Note: the PDK is modified. The flow below ran on IHP SG13G2 with a modified .lib file, in which the cells' delays, pin capacitances and power were randomly rescaled. The results are therefore not those of the original IHP SG13G2. The other PDK files (.lef, .gds, wire RC) are unchanged.

===== src/rtl/aes_result_sender_if.sv =====
// Result-in and byte-stream-out handshake bundle of aes_result_sender.
// The slave modport is the sender's view; master is the datapath/consumer side.
interface aes_result_sender_if #(
    parameter int STATE_BYTES = 16
);
    logic                       res_valid;
    logic                       res_ready;
    logic [8*STATE_BYTES-1:0]   res_cipher;
    logic [8*STATE_BYTES-1:0]   res_plain;
    logic [8*STATE_BYTES-1:0]   res_expect;
    logic                       res_eom;
    logic                       tx_valid;
    logic                       tx_ready;
    logic [7:0]                 tx_byte;
    logic                       tx_last;
    logic                       tx_eom;

    modport slave (
        input  res_valid, res_cipher, res_plain, res_expect, res_eom, tx_ready,
        output res_ready, tx_valid, tx_byte, tx_last, tx_eom
    );

    modport master (
        output res_valid, res_cipher, res_plain, res_expect, res_eom, tx_ready,
        input  res_ready, tx_valid, tx_byte, tx_last, tx_eom
    );
endinterface


===== src/rtl/aes_result_sender.sv =====
// Buffers AES results, flags plaintext mismatches and serializes each result
// as a {cipher, plain, status} byte element onto a valid/ready stream.
module aes_result_sender #(
    parameter int FIFO_DEPTH  = 4,
    parameter int STATE_BYTES = 16,
    parameter int COUNT_WIDTH = 16
) (
    input  logic                   clock,
    input  logic                   reset,
    aes_result_sender_if.slave     bus,
    output logic [COUNT_WIDTH-1:0] mismatch_count,
    output logic                   done
);
    localparam int SW        = 8 * STATE_BYTES;
    localparam int LAST_IDX  = 2 * STATE_BYTES;
    localparam int NUM_BYTES = LAST_IDX + 1;
    localparam int IW        = $clog2(NUM_BYTES);
    localparam int PW        = $clog2(FIFO_DEPTH);
    localparam int CW        = $clog2(FIFO_DEPTH + 1);
    localparam int EW        = 2 * SW + 2;

    typedef enum logic [1:0] {IDLE, LOAD, SEND, DONE} state_t;

    state_t                 state_reg, state_next;
    logic [IW-1:0]          idx_reg, idx_next;
    logic                   tx_valid_reg, tx_valid_next;
    logic [7:0]             tx_byte_reg, tx_byte_next;
    logic                   tx_last_reg, tx_last_next;
    logic                   tx_eom_reg, tx_eom_next;
    logic                   done_reg, done_next;
    logic                   eom_seen_reg;
    logic                   ready_en_reg;
    logic [COUNT_WIDTH-1:0] mismatch_count_reg;

    logic [EW-1:0]          fifo_mem [FIFO_DEPTH];
    logic [PW-1:0]          wr_ptr_reg, rd_ptr_reg;
    logic [CW-1:0]          count_reg;
    logic [EW-1:0]          hold_reg;

    logic                   fifo_full, fifo_empty, res_ready, push, pop, mism_in;
    logic [IW-1:0]          idx_inc;
    logic [7:0]             lane [NUM_BYTES];

    assign fifo_full  = (count_reg == CW'(FIFO_DEPTH));
    assign fifo_empty = (count_reg == '0);
    // ready_en keeps res_ready low through the first edge after reset
    assign res_ready  = ready_en_reg && !fifo_full && !eom_seen_reg && !done_reg;
    assign push       = bus.res_valid && res_ready;
    assign mism_in    = (bus.res_plain != bus.res_expect);
    assign idx_inc    = idx_reg + IW'(1);

    always_ff @(posedge clock) begin
        if (push)
            fifo_mem[wr_ptr_reg] <= {bus.res_cipher, bus.res_plain, mism_in, bus.res_eom};
    end

    always_ff @(posedge clock) begin
        if (pop)
            hold_reg <= fifo_mem[rd_ptr_reg];
    end

    // Byte lanes of the held entry in transmit order, status byte last
    generate
        for (genvar gi = 0; gi < STATE_BYTES; gi++) begin : g_lane
            assign lane[gi]               = hold_reg[EW-1-8*gi -: 8];
            assign lane[STATE_BYTES + gi] = hold_reg[SW+1-8*gi -: 8];
        end
    endgenerate
    assign lane[LAST_IDX] = {7'b0, hold_reg[1]};

    always_comb begin
        state_next    = state_reg;
        idx_next      = idx_reg;
        tx_valid_next = tx_valid_reg;
        tx_byte_next  = tx_byte_reg;
        tx_last_next  = tx_last_reg;
        tx_eom_next   = tx_eom_reg;
        done_next     = done_reg;
        pop           = 1'b0;
        case (state_reg)
            IDLE: begin
                tx_valid_next = 1'b0;
                tx_last_next  = 1'b0;
                tx_eom_next   = 1'b0;
                if (!fifo_empty) begin
                    pop        = 1'b1;
                    state_next = LOAD;
                end
            end
            LOAD: begin
                idx_next      = '0;
                tx_valid_next = 1'b1;
                tx_byte_next  = lane[0];
                tx_last_next  = 1'b0;
                tx_eom_next   = 1'b0;
                state_next    = SEND;
            end
            SEND: begin
                if (tx_valid_reg && bus.tx_ready) begin
                    if (idx_reg == IW'(LAST_IDX)) begin
                        tx_valid_next = 1'b0;
                        tx_last_next  = 1'b0;
                        tx_eom_next   = 1'b0;
                        if (hold_reg[0]) begin
                            state_next = DONE;
                            done_next  = 1'b1;
                        end else if (!fifo_empty) begin
                            pop        = 1'b1;
                            state_next = LOAD;
                        end else begin
                            state_next = IDLE;
                        end
                    end else begin
                        idx_next     = idx_inc;
                        tx_byte_next = lane[idx_inc];
                        tx_last_next = (idx_inc == IW'(LAST_IDX));
                        tx_eom_next  = (idx_inc == IW'(LAST_IDX)) && hold_reg[0];
                    end
                end
            end
            DONE: begin
                tx_valid_next = 1'b0;
                done_next     = 1'b1;
            end
            default: state_next = IDLE;
        endcase
    end

    always_ff @(posedge clock) begin
        if (reset) begin
            state_reg          <= IDLE;
            idx_reg            <= '0;
            tx_valid_reg       <= 1'b0;
            tx_byte_reg        <= '0;
            tx_last_reg        <= 1'b0;
            tx_eom_reg         <= 1'b0;
            done_reg           <= 1'b0;
            eom_seen_reg       <= 1'b0;
            ready_en_reg       <= 1'b0;
            mismatch_count_reg <= '0;
            wr_ptr_reg         <= '0;
            rd_ptr_reg         <= '0;
            count_reg          <= '0;
        end else begin
            state_reg    <= state_next;
            idx_reg      <= idx_next;
            tx_valid_reg <= tx_valid_next;
            tx_byte_reg  <= tx_byte_next;
            tx_last_reg  <= tx_last_next;
            tx_eom_reg   <= tx_eom_next;
            done_reg     <= done_next;
            ready_en_reg <= 1'b1;
            if (push && bus.res_eom)
                eom_seen_reg <= 1'b1;
            if (push && mism_in && (mismatch_count_reg != '1))
                mismatch_count_reg <= mismatch_count_reg + COUNT_WIDTH'(1);
            if (push)
                wr_ptr_reg <= wr_ptr_reg + PW'(1);
            if (pop)
                rd_ptr_reg <= rd_ptr_reg + PW'(1);
            if (push && !pop)
                count_reg <= count_reg + CW'(1);
            else if (pop && !push)
                count_reg <= count_reg - CW'(1);
        end
    end

    assign bus.res_ready  = res_ready;
    assign bus.tx_valid   = tx_valid_reg;
    assign bus.tx_byte    = tx_byte_reg;
    assign bus.tx_last    = tx_last_reg;
    assign bus.tx_eom     = tx_eom_reg;
    assign mismatch_count = mismatch_count_reg;
    assign done           = done_reg;
endmodule


===== src/flat_wrapper.sv =====
// flat-port wrapper written by rule: the top's interface ports become plain ports
module aes_result_sender_flat 
#(
    parameter int FIFO_DEPTH  = 4,
    parameter int STATE_BYTES = 16,
    parameter int COUNT_WIDTH = 16
)
  (clock, reset, mismatch_count, done, bus_res_valid, bus_res_cipher, bus_res_plain, bus_res_expect, bus_res_eom, bus_tx_ready, bus_res_ready, bus_tx_valid, bus_tx_byte, bus_tx_last, bus_tx_eom);
  aes_result_sender_if #(.STATE_BYTES(STATE_BYTES)) bus_i ();
  input  logic clock;
  input  logic reset;
  output logic [COUNT_WIDTH-1:0] mismatch_count;
  output logic done;
  input wire logic [$bits(bus_i.res_valid)-1:0] bus_res_valid;
  input wire logic [$bits(bus_i.res_cipher)-1:0] bus_res_cipher;
  input wire logic [$bits(bus_i.res_plain)-1:0] bus_res_plain;
  input wire logic [$bits(bus_i.res_expect)-1:0] bus_res_expect;
  input wire logic [$bits(bus_i.res_eom)-1:0] bus_res_eom;
  input wire logic [$bits(bus_i.tx_ready)-1:0] bus_tx_ready;
  output wire logic [$bits(bus_i.res_ready)-1:0] bus_res_ready;
  output wire logic [$bits(bus_i.tx_valid)-1:0] bus_tx_valid;
  output wire logic [$bits(bus_i.tx_byte)-1:0] bus_tx_byte;
  output wire logic [$bits(bus_i.tx_last)-1:0] bus_tx_last;
  output wire logic [$bits(bus_i.tx_eom)-1:0] bus_tx_eom;
  assign bus_i.res_valid = bus_res_valid;
  assign bus_i.res_cipher = bus_res_cipher;
  assign bus_i.res_plain = bus_res_plain;
  assign bus_i.res_expect = bus_res_expect;
  assign bus_i.res_eom = bus_res_eom;
  assign bus_i.tx_ready = bus_tx_ready;
  assign bus_res_ready = bus_i.res_ready;
  assign bus_tx_valid = bus_i.tx_valid;
  assign bus_tx_byte = bus_i.tx_byte;
  assign bus_tx_last = bus_i.tx_last;
  assign bus_tx_eom = bus_i.tx_eom;
  aes_result_sender #(.FIFO_DEPTH(FIFO_DEPTH), .STATE_BYTES(STATE_BYTES), .COUNT_WIDTH(COUNT_WIDTH)) u_core (.clock(clock), .reset(reset), .bus(bus_i), .mismatch_count(mismatch_count), .done(done));
endmodule

===== config.mk =====
export PLATFORM = ihp-sg13g2
export DESIGN_NAME = aes_result_sender_flat
export DESIGN_NICKNAME = d
export VERILOG_FILES = /design/src/rtl/aes_result_sender_if.sv /design/src/rtl/aes_result_sender.sv /design/src/flat_wrapper.sv
export SDC_FILE = /design/constraint.sdc
export NUM_CORES = 1
export LEC_CHECK = 0
export BUFFER_PORTS_ARGS = -buffer_cell sg13g2_buf_2
export CAP_MARGIN = 20
export CORE_MARGIN = 24
export CORE_UTILIZATION = 30
export DETAILED_ROUTE_END_ITERATION = 12
export LIB_FILES = /design/modified/sg13g2_stdcell_typ_1p20V_25C.lib
export RECOVER_POWER = 100
export SLEW_MARGIN = 25
export SYNTH_ARGS = -nofsm -noshare
export SYNTH_HDL_FRONTEND = slang
export SYNTH_SLANG_ARGS = --single-unit

===== constraint.sdc =====
create_clock -name clock -period 3.5 [get_ports clock]
set_input_delay 0.7 -clock clock [delete_from_list [all_inputs] [get_ports clock]]
set_output_delay 0.7 -clock clock [all_outputs]
set_load 0.01 [all_outputs]

===== ihp-sg13g2_excerpts/config.mk =====
# From ihp-sg13g2/config.mk (excerpt)
# The design's config.mk overrides what is set with ?=.
export DONT_USE_CELLS += \
sg13g2_lgcp_1 \
sg13g2_sighold \
sg13g2_slgcp_1 \
sg13g2_dfrbp_2
export MIN_ROUTING_LAYER    ?= Metal2
export MAX_ROUTING_LAYER    ?= Metal5

===== ihp-sg13g2_excerpts/tech.lef =====
# From ihp-sg13g2/lef/sg13g2_tech.lef (excerpt)
LAYER Metal1
  TYPE ROUTING ;
  DIRECTION HORIZONTAL ;
  PITCH 0.42 ;
  WIDTH 0.16 ;
END Metal1
LAYER Metal2
  TYPE ROUTING ;
  DIRECTION VERTICAL ;
  PITCH 0.48 ;
  WIDTH 0.20 ;
END Metal2
LAYER Metal3
  TYPE ROUTING ;
  DIRECTION HORIZONTAL ;
  PITCH 0.42 ;
  WIDTH 0.20 ;
END Metal3
LAYER Metal4
  TYPE ROUTING ;
  DIRECTION VERTICAL ;
  PITCH 0.48 ;
  WIDTH 0.20 ;
END Metal4
LAYER Metal5
  TYPE ROUTING ;
  DIRECTION HORIZONTAL ;
  PITCH 0.42 ;
  WIDTH 0.20 ;
END Metal5
# From ihp-sg13g2/lef/sg13g2_stdcell.lef (excerpt)
SITE CoreSite
  CLASS CORE ;
  SIZE 0.48 BY 3.78 ;
END CoreSite

===== ihp-sg13g2_excerpts/setRC.tcl =====
# From ihp-sg13g2/setRC.tcl (excerpt)
# Resistance in kohm and capacitance in pF, per um of wire. Final timing uses extracted values instead.
set_layer_rc -layer Metal2 -resistance 2.53519E-03 -capacitance 1.69121E-04
set_layer_rc -layer Metal3 -resistance 1.54329E-03 -capacitance 1.82832E-04
set_layer_rc -layer Metal4 -resistance 6.31424E-04 -capacitance 1.66454E-04
set_layer_rc -layer Metal5 -resistance 6.84051E-04 -capacitance 8.57431E-05
set_wire_rc -signal -resistance 2.07259E-03 -capacitance 1.73072E-04
set_wire_rc -clock -resistance 2.48603E-03 -capacitance 1.44812E-04

===== ihp-sg13g2_excerpts/modified/cells.lib =====
/* modified .lib: these are not the original PDK's values */
/* An excerpt, not the whole library; the values are the modified ones that the flow read. Cells:
   for some kinds of gate, the type with the most total area after synthesis of run 1. Some cells of
   the worst setup path after layout of run 1 are included. Delay tables are given for some arcs of
   that path, cut to the rows and columns near its slews and loads. Of an arc's conditions, only
   those that set its delay on the path are kept. Further tables are examples, with their first few
   index points only. Other cells, attributes and tables are omitted. */
/* /design/modified/sg13g2_stdcell_typ_1p20V_25C.lib (modified) */
library (sg13g2_stdcell_typ_1p20V_25C) {
  delay_model : table_lookup;
  capacitive_load_unit (1,pf);
  leakage_power_unit : "1pW";
  time_unit : "1ns";
  voltage_unit : "1V";
  nom_voltage : 1.2;
  power_lut_template (POWER_7x7ds1) {
    variable_1 : input_transition_time;
    variable_2 : total_output_net_capacitance;
  }
  lu_table_template (TIMING_DELAY_7x7ds1) {
    variable_1 : input_net_transition;
    variable_2 : total_output_net_capacitance;
  }
  power_lut_template (passive_POWER_7x1ds1) {
    variable_1 : input_transition_time;
  }
  cell (sg13g2_a21oi_1) {
    area : 9.072;
    cell_leakage_power : 93.8711;
    pin (Y) {
      direction : "output";
      function : "!((A1*A2)+B1)";
      timing () {
        related_pin : "A1";
        timing_sense : negative_unate;
        timing_type : combinational;
        cell_rise (TIMING_DELAY_7x7ds1) {
          index_1 ("0.0186, 0.0966, 0.174");
          index_2 ("0.001, 0.0234");
          values ( \
            "0.0478484, 0.182277", \
            "0.0741008, 0.215385", \
            "0.0884713, 0.243221" \
          );
        }
      }
    }
    pin (A1) {
      direction : "input";
      capacitance : 0.00256183;
    }
    pin (A2) {
      direction : "input";
      capacitance : 0.00259207;
    }
    pin (B1) {
      direction : "input";
      capacitance : 0.00244655;
    }
  }
  cell (sg13g2_and2_1) {
    area : 9.072;
    cell_leakage_power : 176.141;
    pin (X) {
      direction : "output";
      function : "(A*B)";
    }
    pin (A) {
      direction : "input";
      capacitance : 0.0021866;
    }
    pin (B) {
      direction : "input";
      capacitance : 0.00218106;
    }
  }
  cell (sg13g2_and3_1) {
    area : 12.7008;
    pin (X) {
      direction : "output";
      function : "(A*B*C)";
      timing () {
        related_pin : "C";
        timing_sense : positive_unate;
        timing_type : combinational;
        cell_rise (TIMING_DELAY_7x7ds1) {
          index_1 ("0.0966, 0.174");
          index_2 ("0.108, 0.18, 0.3");
          values ( \
            "0.438848, 0.635838, 0.963958", \
            "0.461341, 0.658423, 0.987052" \
          );
        }
      }
    }
    pin (A) {
      direction : "input";
      capacitance : 0.00218072;
    }
    pin (B) {
      direction : "input";
      capacitance : 0.00216239;
    }
    pin (C) {
      direction : "input";
      capacitance : 0.00216933;
    }
  }
  cell (sg13g2_and4_1) {
    area : 14.5152;
    pin (X) {
      direction : "output";
      function : "(A*B*C*D)";
      timing () {
        related_pin : "D";
        timing_sense : positive_unate;
        timing_type : combinational;
        cell_rise (TIMING_DELAY_7x7ds1) {
          index_1 ("0.0186, 0.0966, 0.174");
          index_2 ("0.0234, 0.039");
          values ( \
            "0.22029, 0.265362", \
            "0.24834, 0.293286", \
            "0.269698, 0.314633" \
          );
        }
      }
    }
    pin (A) {
      direction : "input";
      capacitance : 0.002038;
    }
    pin (B) {
      direction : "input";
      capacitance : 0.00214638;
    }
    pin (C) {
      direction : "input";
      capacitance : 0.00214242;
    }
    pin (D) {
      direction : "input";
      capacitance : 0.00214927;
    }
  }
  cell (sg13g2_buf_1) {
    area : 7.2576;
    pin (X) {
      direction : "output";
      function : "A";
      timing () {
        related_pin : "A";
        timing_sense : positive_unate;
        timing_type : combinational;
        cell_rise (TIMING_DELAY_7x7ds1) {
          index_1 ("0.174, 0.3294, 0.6408, 1.263");
          index_2 ("0.039, 0.0648, 0.108");
          values ( \
            "0.21863, 0.292005, 0.414581", \
            "0.25111, 0.324153, 0.446586", \
            "0.297959, 0.37091, 0.492887", \
            "0.365367, 0.437735, 0.559878" \
          );
        }
      }
    }
    pin (A) {
      direction : "input";
      capacitance : 0.00221812;
    }
  }
  cell (sg13g2_buf_8) {
    area : 23.5872;
    cell_leakage_power : 644.202;
    pin (X) {
      direction : "output";
      function : "A";
      internal_power () {
        related_pin : "A";
        rise_power (POWER_7x7ds1) {
          index_1 ("0.0186, 0.0966, 0.174");
          index_2 ("0.001, 0.1872");
          values ( \
            "0.0298939, 0.0333128", \
            "0.029305, 0.0316708", \
            "0.029673, 0.0311756" \
          );
        }
      }
    }
    pin (A) {
      direction : "input";
      capacitance : 0.00839446;
    }
  }
  cell (sg13g2_dfrbpq_1) {
    area : 48.9888;
    cell_leakage_power : 587.093;
    pin (Q) {
      direction : "output";
      function : "IQ";
      timing () {
        related_pin : "CLK";
        timing_sense : non_unate;
        timing_type : rising_edge;
        cell_fall (TIMING_DELAY_7x7ds1) {
          index_1 ("0.0186, 0.0966");
          index_2 ("0.039, 0.0648, 0.108");
          values ( \
            "0.221795, 0.273782, 0.360772", \
            "0.256259, 0.308218, 0.395071" \
          );
        }
      }
    }
    pin (CLK) {
      direction : "input";
      capacitance : 0.00254811;
      internal_power () {
        rise_power (passive_POWER_7x1ds1) {
          index_1 ("0.0186, 0.0966, 0.174");
          values ( \
            "0.013919, 0.0134322, 0.0134655" \
          );
        }
      }
    }
    pin (D) {
      direction : "input";
      capacitance : 0.00130605;
    }
    pin (RESET_B) {
      direction : "input";
      capacitance : 0.00467973;
    }
    ff (IQ,IQN) {
      clear : "RESET_B'";
      clocked_on : "CLK";
      next_state : "D";
    }
  }
  cell (sg13g2_inv_1) {
    area : 5.4432;
    cell_leakage_power : 40.9521;
    pin (Y) {
      direction : "output";
      function : "!(A)";
      timing () {
        related_pin : "A";
        timing_sense : negative_unate;
        timing_type : combinational;
        cell_rise (TIMING_DELAY_7x7ds1) {
          index_1 ("0.0186, 0.0966");
          index_2 ("0.001, 0.0234");
          values ( \
            "0.0154235, 0.0636727", \
            "0.0298751, 0.0955342" \
          );
        }
      }
    }
    pin (A) {
      direction : "input";
      capacitance : 0.00240866;
    }
  }
  cell (sg13g2_mux2_1) {
    area : 18.144;
    cell_leakage_power : 219.242;
    pin (X) {
      direction : "output";
      function : "(!S*A0)+(S*A1)";
      timing () {
        related_pin : "S";
        timing_sense : negative_unate;
        timing_type : combinational;
        when : "(A0 * !A1)";
        cell_fall (TIMING_DELAY_7x7ds1) {
          index_1 ("0.174, 0.3294, 0.6408");
          index_2 ("0.001, 0.0234");
          values ( \
            "0.193266, 0.259153", \
            "0.223782, 0.289763", \
            "0.268417, 0.334422" \
          );
        }
      }
      internal_power () {
        related_pin : "S";
        rise_power (POWER_7x7ds1) {
          index_1 ("0.0186, 0.0966, 0.174");
          index_2 ("0.001, 0.0234, 0.039");
          values ( \
            "0.00762449, 0.00794419, 0.00796729", \
            "0.00754776, 0.00785125, 0.00790031", \
            "0.00752155, 0.00776557, 0.00781732" \
          );
        }
      }
    }
    pin (A0) {
      direction : "input";
      capacitance : 0.00330885;
    }
    pin (A1) {
      direction : "input";
      capacitance : 0.00343269;
    }
    pin (S) {
      direction : "input";
      capacitance : 0.00600987;
    }
  }
  cell (sg13g2_nand4_1) {
    area : 10.8864;
    cell_leakage_power : 79.6675;
    pin (Y) {
      direction : "output";
      function : "!(A*B*C*D)";
      timing () {
        related_pin : "A";
        timing_sense : negative_unate;
        timing_type : combinational;
        cell_rise (TIMING_DELAY_7x7ds1) {
          index_1 ("0.0186, 0.0966, 0.174");
          index_2 ("0.001, 0.0234, 0.039");
          values ( \
            "0.0171703, 0.057174, 0.0844131", \
            "0.0330909, 0.0844187, 0.11248", \
            "0.0409951, 0.106145, 0.137336" \
          );
        }
      }
    }
    pin (A) {
      direction : "input";
      capacitance : 0.00267006;
    }
    pin (B) {
      direction : "input";
      capacitance : 0.00279962;
    }
    pin (C) {
      direction : "input";
      capacitance : 0.00281704;
    }
    pin (D) {
      direction : "input";
      capacitance : 0.00278939;
    }
  }
  cell (sg13g2_nor2_1) {
    area : 7.2576;
    cell_leakage_power : 48.0956;
    pin (Y) {
      direction : "output";
      function : "!(A+B)";
      timing () {
        related_pin : "A";
        timing_sense : negative_unate;
        timing_type : combinational;
        cell_rise (TIMING_DELAY_7x7ds1) {
          index_1 ("0.0186, 0.0966, 0.174");
          index_2 ("0.001, 0.0234");
          values ( \
            "0.0398505, 0.164271", \
            "0.0623301, 0.193838", \
            "0.0745446, 0.219636" \
          );
        }
      }
    }
    pin (A) {
      direction : "input";
      capacitance : 0.00261498;
    }
    pin (B) {
      direction : "input";
      capacitance : 0.00251039;
    }
  }
  cell (sg13g2_o21ai_1) {
    area : 9.072;
    cell_leakage_power : 79.7832;
    pin (Y) {
      direction : "output";
      function : "!((A1+A2)*B1)";
      timing () {
        related_pin : "A1";
        timing_sense : negative_unate;
        timing_type : combinational;
        cell_rise (TIMING_DELAY_7x7ds1) {
          index_1 ("0.0186, 0.0966");
          index_2 ("0.001, 0.0234, 0.039");
          values ( \
            "0.0407733, 0.136412, 0.2019", \
            "0.0581625, 0.15618, 0.22184" \
          );
        }
      }
    }
    pin (A1) {
      direction : "input";
      capacitance : 0.00387728;
    }
    pin (A2) {
      direction : "input";
      capacitance : 0.00384169;
    }
    pin (B1) {
      direction : "input";
      capacitance : 0.00369107;
    }
  }
  cell (sg13g2_or3_1) {
    area : 12.7008;
    cell_leakage_power : 112.169;
    pin (X) {
      direction : "output";
      function : "(A+B+C)";
      timing () {
        related_pin : "A";
        timing_sense : positive_unate;
        timing_type : combinational;
        cell_rise (TIMING_DELAY_7x7ds1) {
          index_1 ("0.0186, 0.0966");
          index_2 ("0.001, 0.0234");
          values ( \
            "0.0645564, 0.132197", \
            "0.105442, 0.173477" \
          );
        }
      }
    }
    pin (A) {
      direction : "input";
      capacitance : 0.00262017;
    }
    pin (B) {
      direction : "input";
      capacitance : 0.00255291;
    }
    pin (C) {
      direction : "input";
      capacitance : 0.00242711;
    }
  }
  cell (sg13g2_tiehi) {
    area : 7.2576;
    cell_leakage_power : 55.7435;
    pin (L_HI) {
      direction : "output";
      function : "1";
    }
  }
  cell (sg13g2_xor2_1) {
    area : 14.5152;
    cell_leakage_power : 131.22;
    pin (X) {
      direction : "output";
      function : "(A^B)";
      timing () {
        related_pin : "A";
        timing_sense : non_unate;
        timing_type : combinational;
        cell_rise (TIMING_DELAY_7x7ds1) {
          index_1 ("0.0186, 0.0966");
          index_2 ("0.001, 0.0234, 0.039");
          values ( \
            "0.0452192, 0.146814, 0.216395", \
            "0.0672515, 0.172301, 0.242109" \
          );
        }
      }
    }
    pin (A) {
      direction : "input";
      capacitance : 0.0063198;
    }
    pin (B) {
      direction : "input";
      capacitance : 0.00564917;
    }
  }
}

The following results are with the modified .lib, not the original.
== After elaboration in Yosys (flattened, before gate mapping) ==
Memory sizes are Yosys's and may differ from the RTL's. A register that Yosys moved wholly into a read port is not among the register bits.
Cells that the tools add are included.

* Add/sub/neg operators: 6
* Magnitude comparators: 1
* Equal/unequal tests: 13
* Muxes and demuxes: 38
* Bitwise logic cells: 1
* Reduce and logical (&&, ||, !) cells: 30

{| class="wikitable"
|+ Operators by type and width
! kind !! count
|-
| inequality test 128 bit || 1
|-
| binary-select mux 8 bit (select 6 bit) || 1
|-
| two-way mux 8 bit || 4
|-
| two-way mux 1 bit || 17
|-
| adder 16 x 1 -> 16 bit (second input constant) || 1
|-
| inequality test 16 bit (second input constant) || 1
|-
| case mux 8 bit (2 select lines) || 1
|-
| equality test 6 bit (second input constant) || 2
|-
| two-way mux 6 bit || 2
|-
| case mux 6 bit (2 select lines) || 1
|-
| logical AND 1 bit || 11
|-
| two-way mux 2 bit || 4
|-
| case mux 1 bit (2 select lines) || 4
|-
| AND reduction 4 bit || 2
|-
| nonzero test 2 bit || 4
|-
| >= comparator 7 bit (second input constant) || 1
|-
| inverter 6 -> 7 bit || 1
|-
| adder 6 x 1 -> 6 bit (second input constant) || 1
|-
| two-way mux 3 bit || 2
|-
| inequality test 2 x 1 -> 1 bit (second input constant) || 3
|-
| case mux 2 bit (3 select lines) || 1
|-
| logical NOT 1 bit || 5
|-
| adder 2 x 1 -> 2 bit (second input constant) || 2
|-
| equality test 2 bit (second input constant) || 2
|-
| other kinds (12) || 15
|}

* Flip-flop bits (word level): 45
* RAM bits: 1032
* Bits of input ports: 389
* Output and inout port bits: 29
* Logic and storage cells: 103
* Memories: 1

{| class="wikitable"
|+ Memory list
! name !! words !! bits a word !! rd ports !! clocked after memory_dff !! write ports !! RTL line !! RTL
|-
| u_core.fifo_mem || 4 || 258 || 1 || 1 || 1 || aes_result_sender.sv:35 || <nowiki>logic [EW-1:0] fifo_mem [FIFO_DEPTH];</nowiki>
|}

== Logic depth before layout (Yosys ltp) ==
Gate-level depths: netlist of run 1.

* Depth after elaboration: 10
* Depth in mapped cells: 11
* Mapped depth without buffers: 7

== Worst setup path after synthesis of run 1 ==
OpenSTA, ideal clock, no wires.

* Path type: input -> register
* Start point: input port bus_res_plain[67]
* End point: register u_core.mismatch_count_reg[0] (netlist: u_core.mismatch_count[0])
* Setup time: 0.107 ns
* Data arrival time: 1.714 ns
* Data required time: 3.393 ns
* Slack: 1.679 ns
* Stages: 10
* Path buffers: 3
* Path through: buf_8 xor2_1 nor4_1 nand4_1 nor4_2 and4_2 buf_16 buf_16 nor2_2 mux2_1

* Word-level cells in the longest chain between the ends: 3

{| class="wikitable"
|+ RTL lines
! item !! RTL line !! RTL
|-
| from (decl) || flat_wrapper.sv:16 || <nowiki>input wire logic [$bits(bus_i.res_plain)-1:0] bus_res_plain;</nowiki>
|-
| inequality test 128 bit || aes_result_sender.sv:49 || <nowiki>assign mism_in = (bus.res_plain != bus.res_expect);</nowiki>
|-
| logical AND 1 bit (2 in a row) || aes_result_sender.sv:155 || <nowiki>if (push && mism_in && (mismatch_count_reg != '1))</nowiki>
|-
| to (signal assigned) || aes_result_sender.sv:156 || <nowiki>mismatch_count_reg <= mismatch_count_reg + COUNT_WIDTH'(1);</nowiki>
|-
| to (decl) || aes_result_sender.sv:33 || <nowiki>logic [COUNT_WIDTH-1:0] mismatch_count_reg;</nowiki>
|}

No other way between the ends.
A chain may end at the register's enable or synchronous reset.

== Worst setup path in the final report of run 1 ==
* Start point: register u_core.done_reg (netlist: u_core.done)
* End point: memory u_core.fifo_mem[3][111] in the netlist's numbering

* Word-level cells in the longest chain between the ends: 5

{| class="wikitable"
|+ RTL lines
! item !! RTL line !! RTL
|-
| from (decl) || aes_result_sender.sv:30 || <nowiki>logic done_reg, done_next;</nowiki>
|-
| from (signal assigned) || aes_result_sender.sv:151 || <nowiki>done_reg <= done_next;</nowiki>
|-
| logical NOT 1 bit || aes_result_sender.sv:47 || <nowiki>assign res_ready = ready_en_reg && !fifo_full && !eom_seen_reg && !done_reg;</nowiki>
|-
| logical AND 1 bit || aes_result_sender.sv:47 ||
|-
| logical AND 1 bit || aes_result_sender.sv:48 || <nowiki>assign push = bus.res_valid && res_ready;</nowiki>
|-
| two-way mux 1 bit || aes_result_sender.sv:53 || <nowiki>if (push)</nowiki>
|-
| two-way mux 1 bit (implied by the code) || aes_result_sender.sv:54 || <nowiki>fifo_mem[wr_ptr_reg] <= {bus.res_cipher, bus.res_plain, mism_in, bus.res_eom};</nowiki>
|-
| to (decl) || aes_result_sender.sv:35 ||
|}

No other way between the ends.

== The excerpt's cells in the synthesized netlist of run 1 ==
{| class="wikitable"
|+ Cells by type
! cell type !! count !! area (um^2)
|-
| dfrbpq_1 || 1335 || 65400.0
|-
| mux2_1 || 1302 || 23623.5
|-
| buf_8 || 149 || 3514.5
|-
| buf_1 || 225 || 1633.0
|-
| xor2_1 || 109 || 1582.2
|-
| nor2_1 || 47 || 341.1
|-
| nand4_1 || 31 || 337.5
|-
| a21oi_1 || 31 || 281.2
|-
| o21ai_1 || 31 || 281.2
|-
| inv_1 || 27 || 147.0
|-
| or3_1 || 8 || 101.6
|-
| and2_1 || 9 || 81.6
|-
| and4_1 || 3 || 43.5
|-
| and3_1 || 2 || 25.4
|-
| tiehi || 1 || 7.3
|-
| other types (23) || 652 || 16423.5
|-
| total || 3962 || 113824.2
|}

== Slew, load and delay along the final worst setup path of run 1 ==
With extracted wires. A load is pins plus wire; the timer also models wire resistance, so a delay can differ from the table's value at that load.

* Path type: register -> register
* Launch clock arrival: 0.4494 ns

{| class="wikitable"
|+ Arcs
! cell type !! arc !! edges !! input wire delay (ns) !! input transition (ns) !! output load (pF) !! cell delay (ns) !! output arrival (ns)
|-
| dfrbpq_1 || CLK to Q || rise to fall || 0.0000 || 0.0250 || 0.0506 || 0.2466 || 0.6960
|-
| nor2_1 || A to Y || fall to rise || 0.0011 || 0.1456 || 0.0102 || 0.1276 || 0.8248
|-
| and4_1 || D to X || rise to rise || 0.0001 || 0.1041 || 0.0322 || 0.2755 || 1.1003
|-
| and3_1 || C to X || rise to rise || 0.0008 || 0.1457 || 0.1230 || 0.4891 || 1.5903
|-
| buf_1 || A to X || rise to rise || 0.0022 || 0.4957 || 0.0614 || 0.3382 || 1.9306
|-
| buf_1 || A to X || rise to rise || 0.0018 || 0.2605 || 0.0801 || 0.3486 || 2.2809
|-
| buf_1 || A to X || rise to rise || 0.0088 || 0.3368 || 0.0928 || 0.4019 || 2.6916
|-
| mux2_1 || S to X || rise to fall || 0.0036 || 0.3883 || 0.0038 || 0.2404 || 2.9356
|}

* Data arrival time: 2.9357 ns
* Data required time: 3.8338 ns
* Slack: 0.8981 ns

The following results are with the modified .lib, not the original.
==> impl_results.md, run 1 <==
* Critical path arrival at 2.94 ns
* Worst-path maximum fanout at 8
* N_taps at 0
* GRT overflow at 0
* Area delta synth->final at 16.88%
* DR DRC count at 0
* Die X at 664.0 um
* Max-cap violation count at 0
* Most frequent cell after synthesis: dfrbpq_1
* Multi-input gate area in the final layout at 41070 um^2
* 1st-iter DRT viols at 1443
* RSZ-0062 raised after global routing: false
* Maximum root-to-sink buffer count at 4
* CP startpoint kind: flop
* Die area at 440900 um^2
* TritonCTS buffer count at 216
* Clk root buf: buf_16
* FP Rows at 162
* Fill cell count at 22.72k
* Pins over their fanout limit at 2
* Crit path required time at 3.83 ns
* Starting density of the core at 0.3018
* Slew @ Worst Pin at 0.8831 ns
* Clk sink count at 1335
* Hold Path Class: reg2reg
* Final ANT Viol Nets at 0
* Clock transition at the registers of the reported paths at 0.02 ns
* Critical Path Most Common Cell: buf_1
* Synth warnings at 1
* Synth Flop Type: dfrbpq_1
* FF/Latch Area at 65400 um^2
* Largest net degree at the start of global routing at 17
* Vias at 34.36k
* Detailed Place HPWL at 193800 um
* Post-synth cell types at 38
* Status: finished with violations
* Chip Height at 664.0 um
* Leakage power at 15.60 uW
* Top cells by count, synth: 1335 x dfrbpq_1, 1302 x mux2_1, 331 x mux4_1
* Setup violations, final at 0
* Post-layout util at 0.3528
* Final GP Congestion at 0.5531
* Critical Path End Type: flop
* Synth top area cells: dfrbpq_1 57%, mux2_1 21%, mux4_1 11%, buf_8 3.1%, buf_1 1.4%
* Max IR drop VDD at 6.952 mV
* DRT Pass-1 Iters at 5
* Synthesized flop and latch total at 1335
* Final Max Tran Viols at 0
* Post-layout minimum cycle time at 2.602 ns
* Core ar. at 377100 um^2
* Failing checks: fanout limit
* Routed wire length at 245000 um
* Share of cells above drive strength 1 at 0.1086
* Setup TNS at 0 ns
* # IOs at 418
* Port Buffers at 417
* # resized after CTS at 0
* Setup CP Type: reg2reg
* Fin Clk Skew at 0.01449 ns
* Syn Std Cell Area at 113800 um^2
* Avg Synthesized Cell Area at 28.73 um^2
* Number of setup buffers added after CTS at 0
* TritonCTS clock tree: done
* Max stage delay cell, worst path: and3_1
* Avg Vias per Cell at 5.928
* Vias in the first global route at 38.77k
* Wire per inst at 42.28 um
* Max incr delay on CP at 0.49 ns
* Final-stage net count at 6177
* Yosys top cell by area: dfrbpq_1
* Htree depth at 5
* Max reg flops at 1032
* F_max at 0.3843 GHz
* Sequential cell area fraction in the yosys report at 0.5746
* Initial antenna violation count at 29
* Syn Inst Count at 3962
* Fin. Hold Viols at 0
* Worst skew pair latency at 0.46 ns
* First-pass GRT wire length at 343600 um
* Final Cycle Share at 0.7434
* Slew HR at 0.6478
* Crit-path cells: nor2_1, and4_1, and3_1, buf_1, buf_1, buf_1, mux2_1
* Synth top area share at 0.5746
* # hold bufs at CTS at 0
* GRT Total Usage at 0.07000
* CP top delay family: buffers and inverters
* Pwr/cell area at 457.6 nW/um^2
* CP Buf/Inv Count at 3
## through the flow
| stage | hold WS (ns) | std cells | power [uW] | cell area (um^2) | setup slack [ns] |
|---|---|---|---|---|---|
| 5_1_grt | 0.2924 | 5794 | 63060 | 133000 | 0.5533 |
| 2_1_floorplan | 0.2370 | 5296 | 45920 | 123500 | 1.679 |
| 3_5_place_dp | 0.2584 | 5570 | 49130 | 123200 | 0.6877 |
| 6_report | 0.2633 | 5796 | 60870 | 133000 | 0.8981 |
| 4_1_cts | 0.2650 | 5794 | 61370 | 133300 | 0.9068 |
| 3_3_place_gp | 0.2568 | 5570 | 48890 | 123200 | 0.7273 |
## cell families (layout without fill, tap and decap cells)
family / after synthesis / after routing / share of synthesized area
and+or+nand+nor: 215 / 215 / 0.01849
AOI/OAI and AO/OA: 87 / 87 / 0.007616
DFF: 1335 / 1335 / 0.5746
buffers and inverters: 560 / 1058 / 0.06421
xor gates and xnor gates: 131 / 131 / 0.01671
muxes: 1633 / 1633 / 0.3183
other: 1 / 1337 / 0.00006376
## cell usage in the layout, fill, tap and decap left out, drive strengths merged, types with 3 or more instances in the layout
cell / netlist / layout
buf: 533 / 1031
nand3: 5 / 5
a22oi: 11 / 11
or3: 8 / 8
inv: 27 / 27
dfrbpq: 1335 / 1335
and2: 9 / 9
nor2: 49 / 49
a221oi: 4 / 4
and3: 3 / 3
nand4: 31 / 31
nor4: 36 / 36
nand2: 30 / 30
a21o: 10 / 10
a21oi: 31 / 31
o21ai: 31 / 31
or4: 4 / 4
xnor2: 22 / 22
mux4: 331 / 331
xor2: 109 / 109
or2: 5 / 5
nor2b: 12 / 12
nor3: 11 / 11
tiehi: 1 / 1335
nand2b: 6 / 6
mux2: 1302 / 1302
and4: 4 / 4
## metal layers
metal,track usage,wire [um],vias to the layer above
Metal1,-,-,18100
Metal2,0.1611,126100,15894
Metal3,0.1209,115500,343
Metal4,0.001391,3218,24
Metal5,0,190,-
## worst paths after layout
kind	end	from	depth (start not counted)	slack [ns]
worst max-delay path	u_core.fifo_mem[3][111]	u_core.done	7	0.90
worst min-delay path	u_core.eom_seen_reg	u_core.eom_seen_reg	2	0.26
worst max register to register	u_core.fifo_mem[3][111]	u_core.done	7	0.90
worst min register to register	u_core.eom_seen_reg	u_core.eom_seen_reg	2	0.26
## power by group
| part | switching, uW | total, uW | internal, uW |
|---|---|---|---|
| sequential | 2210 | 38200 | 36000 |
| clock | 4640 | 12200 | 7510 |
| combinational | 4590 | 10500 | 5960 |
## worst reg2reg max path, delay by kind of cell, from the launching register on
family	cells	stage delay [ns]
AND/OR/NAND/NOR	3	0.90
flip-flops	1	0.25
multiplexers	1	0.24
buffers and inverters	3	1.10
## area by class of cell
class                      count  share of cell area
sequential                  1335              0.4916
multi-input combinational   2066              0.3087
clock buffer                 224             0.07610
tie                         1335             0.07283
timing repair buffer         807             0.04958
inverter                      27            0.001105
antenna                        2          0.00008183
No activity file was read; power rests on OpenSTA's default activity.
==> inputs of run 2 (changes only) <==
==> constraint.sdc (replaced) <==
create_clock -name clock -period 2.3 [get_ports clock]
set_input_delay 0.46 -clock clock [delete_from_list [all_inputs] [get_ports clock]]
set_output_delay 0.46 -clock clock [all_outputs]
set_load 0.01 [all_outputs]
The following results are with the modified .lib, not the original.
==> run 2 against run 1 <==
Against the previous run:
- the run still ends with fanout limit unresolved
- clock power is 53% higher
- critical path depth is 5 higher
- clock-buffer cell count is 4 higher
- critical path type is now in2reg
- largest power group unchanged
- highest routed layer unchanged
==> impl_results.md, run 2 (synthesis gave the netlist of run 1 again) <==
* CP Buf/Inv Count at 5
* Core ar. at 377100 um^2
* Wire per inst at 42.03 um
* GRT overflow at 0
* Fill cell count at 22.54k
* Final-stage net count at 6245
* Number of setup buffers added after CTS at 0
* Clk root buf: buf_16
* Leakage power at 15.56 uW
* Final Cycle Share at 0.9042
* FP Rows at 162
* Clock transition at the registers of the reported paths at 0.02 ns
* Crit path required time at 2.62 ns
* Combinational power share at 0.174
* Max reg flops at 1032
* Sequential share of power at 0.625
* GRT Total Usage at 0.07058
* P_sw at 17450 uW
* Pwr/cell area at 690.6 nW/um^2
* Clock share of power at 0.201
* Vias at 34.62k
* Htree depth at 5
* # hold bufs at CTS at 0
* Largest net degree at the start of global routing at 17
* DRT Pass-1 Iters at 5
* Starting density of the core at 0.3018
* Slew HR at 0.7827
* Cell Area, Placed at 125100 um^2
* Final GP Congestion at 0.5597
* Slew @ Worst Pin at 0.5448 ns
* Initial antenna violation count at 25
* Post-layout minimum cycle time at 2.080 ns
* Share of cells above drive strength 1 at 0.1260
* Failing checks: fanout limit
* Die X at 664.0 um
* Fin Clk Skew at 0.02017 ns
* Switching share of power at 0.1877
* Setup CP Type: in2reg
* 1st-iter DRT viols at 1280
* Avg Vias per Cell at 5.900
* TritonCTS clock tree: done
* First-pass GRT wire length at 346300 um
* Int Pwr at 75520 uW
* Setup violations, final at 0
* # resized after CTS at 0
* RSZ-0062 raised after global routing: false
* Critical Path End Type: flop
* GR Util Metal2 at 0.1628
* Die area at 440900 um^2
* Fin. Hold Viols at 0
* Hold Path Class: in2reg
* Max IR drop VDD at 21.15 mV
* Routed wire length at 246600 um
* Vias in the first global route at 39.27k
* Worst skew pair latency at 0.45 ns
* Pins over their fanout limit at 1
* Detailed Place HPWL at 196800 um
* Area delta synth->final at 18.29%
* Critical path arrival at 2.40 ns
* Clk sink count at 1335
* Chip Height at 664.0 um
* GRT Metal3 Usage at 0.1221
* R2r setup slk at 0.23 ns
* DR DRC count at 0
* Crit-path cells: buf_1, xor2_1, buf_8, nor4_1, buf_1, nand4_1, nor4_1, and4_2, buf_16, buf_8, nor3_1, a221oi_1
* Max stage delay cell, worst path: nor4_1
* Final instance area at 134600 um^2
* Max incr delay on CP at 0.33 ns
* Grt peak-use layer: Metal2
* Final Max Tran Viols at 0
* Max-cap violation count at 0
* Most frequent cells in the layout: 1335 x dfrbpq_1, 1335 x tiehi, 1302 x mux2_1
* Port Buffers at 417
* Setup TNS at 0 ns
* TritonCTS buffer count at 217
* Worst-path maximum fanout at 8
* CP top delay family: simple AND/OR/NAND/NOR gates
* Final ANT Viol Nets at 0
* F_max at 0.4809 GHz
* Status: finished with violations
* N_taps at 0
* CP startpoint kind: input port
* # IOs at 418
* Maximum root-to-sink buffer count at 4
* Metal4 Usage GRT at 0.0004515
-- run 2: changes by cell type in the layout (fill, tap and decap cells not counted) --
cell | previous run | this run
and4_1 | 4 | 3
and4_2 | 0 | 1
antennanp | 2 | 3
buf_1 | 408 | 371
buf_16 | 223 | 230
buf_2 | 399 | 449
buf_4 | 0 | 12
buf_8 | 1 | 40
nor3_1 | 11 | 10
nor3_2 | 0 | 1
-- run 2: per-stage QoR --
stage                     setup slack, ns  total power, uW    util  hold slack [ns]  instances
after floorplan                    0.7190            69880       -           0.2370       5296
final                              0.2204            92990  0.3570           0.2237       5868
after global placement            -0.3893            74620  0.3317           0.2570       5635
after global routing              0.07227            96310  0.3570          0.04838       5866
after CTS                          0.2671            93760  0.3590          0.03486       5865
after detailed placement          -0.3424            75030  0.3318           0.2555       5637
-- run 2: final cells by class --
cell class                 instances  area (um^2)  share of cell area
antenna                            3        16.33           0.0001213
multi-input combinational       2066        41080              0.3051
tie                             1335         9689             0.07196
clock buffer                     228        10280             0.07638
timing repair buffer             874         8032             0.05966
sequential                      1335        65400              0.4857
inverter                          27        147.0            0.001092
-- run 2: final timing paths --
kind	startpoint	endpoint	depth (start not counted)
setup / recovery	bus_res_plain[90]	u_core.mismatch_count[14]	12
hold / removal	bus_res_cipher[79]	u_core.fifo_mem[3][209]	2
setup reg to reg	u_core.done	u_core.fifo_mem[2][255]	8
hold reg to reg	u_core.eom_seen_reg	u_core.eom_seen_reg	2
-- run 2: layer usage --
metal   wire length (um)  up-vias  part of all wire
Metal1                 -    18245                 -
Metal2            127200    16007              0.52
Metal3            116300      343              0.47
Metal4              2729       24             0.011
Metal5               372        -            0.0015
-- run 2: power groups by stage --
stage               Sequential [uW]  Combinational, uW  Clock [uW]
floorplan                     57100              12800           0
global placement              58200              16400           0
detailed placement            58500              16500           0
CTS                           58200              16700       18900
global route                  58800              17700       19800
finish                        58100              16200       18700
==> inputs of run 3 (changes only) <==
--- a/config.mk
+++ b/config.mk
@@ -8,9 +8,10 @@
 export BUFFER_PORTS_ARGS = -buffer_cell sg13g2_buf_2
 export CAP_MARGIN = 20
 export CORE_MARGIN = 24
-export CORE_UTILIZATION = 30
+export CORE_UTILIZATION = 54
 export DETAILED_ROUTE_END_ITERATION = 12
 export LIB_FILES = /design/modified/sg13g2_stdcell_typ_1p20V_25C.lib
+export PLACE_DENSITY = 0.78
 export RECOVER_POWER = 100
 export SLEW_MARGIN = 25
 export SYNTH_ARGS = -nofsm -noshare
The following results are with the modified .lib, not the original.
==> run 3 against run 2 <==
Against the previous run:
- the flow still finishes with violations (fanout limit)
- register-to-register slack better by 0.08 ns
- die area is 42% lower
- setup slack better by 0.075 ns
- cell count is 0.53% lower
- global-route usage is 3.9 points higher
- total power is 0.77% lower
- combinational power hardly changed
- sequential share of layout area is 0.30 points higher
- sequential cell count stayed put
- critical path type unchanged
- critical endpoint is now u_core.mismatch_count[11]
- largest power group unchanged
==> impl_results.md, run 3 (synthesis gave the netlist of run 1 again) <==
* Die area at 257200 um^2
* Worst r2r src: u_core.count_reg[0]
* Maximum root-to-sink buffer count at 4
* Failing checks: fanout limit
* Htree depth at 5
* P_sw at 17000 uW
* Setup CP Type: in2reg
* Status: finished with violations
* PnR worst setup slack at 0.2950 ns
* Die X at 507.1 um
* Wire per inst at 38.15 um
* N_taps at 0
* Detailed Place HPWL at 175300 um
* Max stage delay cell, worst path: nor4_1
* Critical path arrival at 2.33 ns
* Clock share of power at 0.197
* Critical hold path startpoint: bus_res_cipher[59]
* Fin. Hold Viols at 0
* Vias at 34.97k
* Slew HR at 0.8011
* Critical Path Most Common Cell: buf_1
* DRT Pass-1 Iters at 5
* Most frequent cells in the layout: 1335 x dfrbpq_1, 1335 x tiehi, 1302 x mux2_1
* Vias in the first global route at 38.71k
* Combinational power share at 0.172
* Hold Worst Slack at 0.2404 ns
* Sequential share of power at 0.631
* Final ANT Viol Nets at 0
* Leakage power at 5.518 uW
* Clock transition at the registers of the reported paths at 0.02 ns
* Max incr delay on CP at 0.34 ns
* # IOs at 418
* Crit path required time at 2.62 ns
* Clk root buf: buf_16
* Starting density of the core at 0.5468
* GRT overflow at 0
* Routed wire length at 222700 um
* Post-layout util at 0.6429
* Finished Layout Cells at 5837
* TritonCTS clock tree: done
* # resized after CTS at 0
* Pre-CTS WS at 0.06880 ns
* Int Pwr at 75270 uW
* Clk sink count at 1335
* RSZ-0062 raised after global routing: false
* Largest net degree at the start of global routing at 17
* Max IR drop VDD at 18.90 mV
* 1st-iter DRT viols at 1543
* Final-stage net count at 6219
* Number of setup buffers added after CTS at 0
* DR DRC count at 0
* Critical Path End Type: flop
* CP startpoint: bus_res_plain[106]
* Worst-path maximum fanout at 5
* Share of cells above drive strength 1 at 0.1208
* # hold bufs at CTS at 0
* Setup violations, final at 0
* Switching share of power at 0.1842
* Slew @ Worst Pin at 0.4986 ns
* Avg Vias per Cell at 5.992
* Chip Height at 507.1 um
* CP startpoint kind: input port
* Post-layout minimum cycle time at 2.005 ns
* Area delta synth->final at 17.57%
* Core ar. at 208100 um^2
* Pins over their fanout limit at 1
* Hold Path Class: in2reg
* Fin Clk Skew at 0.01784 ns
* Port Buffers at 417
* GRT Total Usage at 0.1095
* F_max at 0.4988 GHz
* Pwr/cell area at 689.5 nW/um^2
* Setup TNS at 0 ns
* Max reg flops at 1032
* Initial antenna violation count at 7
* First-pass GRT wire length at 321100 um
* Worst skew pair latency at 0.44 ns
* TritonCTS buffer count at 216
* Max-cap violation count at 0
* Crit-path cells: buf_2, xor2_1, nor4_1, buf_1, nand4_1, nor4_1, and4_1, buf_1, buf_1, nor3_2, mux2_1
* DP Cell Count at 5612
* Final Max Tran Viols at 0
* Final GP Congestion at 0.5560
* Final Cycle Share at 0.8717
* FP Rows at 120
[run 3: final timing paths]
kind                               endpoint  slack [ns]  depth (start not counted)
setup / recovery  u_core.mismatch_count[11]        0.30                         11
setup reg to reg    u_core.fifo_mem[3][252]        0.31                          7
hold / removal      u_core.fifo_mem[0][189]        0.24                          2
hold reg to reg         u_core.eom_seen_reg        0.27                          2
[run 3: power by group through the flow]
stage	registers (uW)	logic [uW]	clock network, uW
floorplan	57100	12800	0
global placement	58300	15600	0
detailed placement	58500	15800	0
CTS	58300	16000	18300
global route	58800	17100	19100
finish	58200	15900	18200
[run 3: worst max-delay path: cells and delay by family]
family	cells	cell delay (ns)
xor+xnor	1	0.12
buf+inv	4	0.73
simple gates	5	0.89
mux	1	0.13
[run 3: metrics by stage]
stage | cell area, um^2 | power, uW
floorplan | 123500 | 69880
global placement | 124100 | 73870
detailed placement | 124100 | 74370
CTS | 134300 | 92590
global route | 133800 | 95090
finish | 133800 | 92270
[run 3: per-layer routing]
layer / wire length [um] / track usage
Metal5: 14 / 0
Metal2: 121300 / 0.2696
Metal3: 98520 / 0.1762
Metal4: 2847 / 0.0006571
[run 3: final cells by class]
class | instances | area, um^2
fill | 9082 | 74330
sequential | 1335 | 65400
multi-input combinational | 2066 | 41070
clock buffer | 224 | 10120
tie | 1335 | 9689
timing repair buffer | 849 | 7379
inverter | 27 | 147.0
antenna | 1 | 5.443
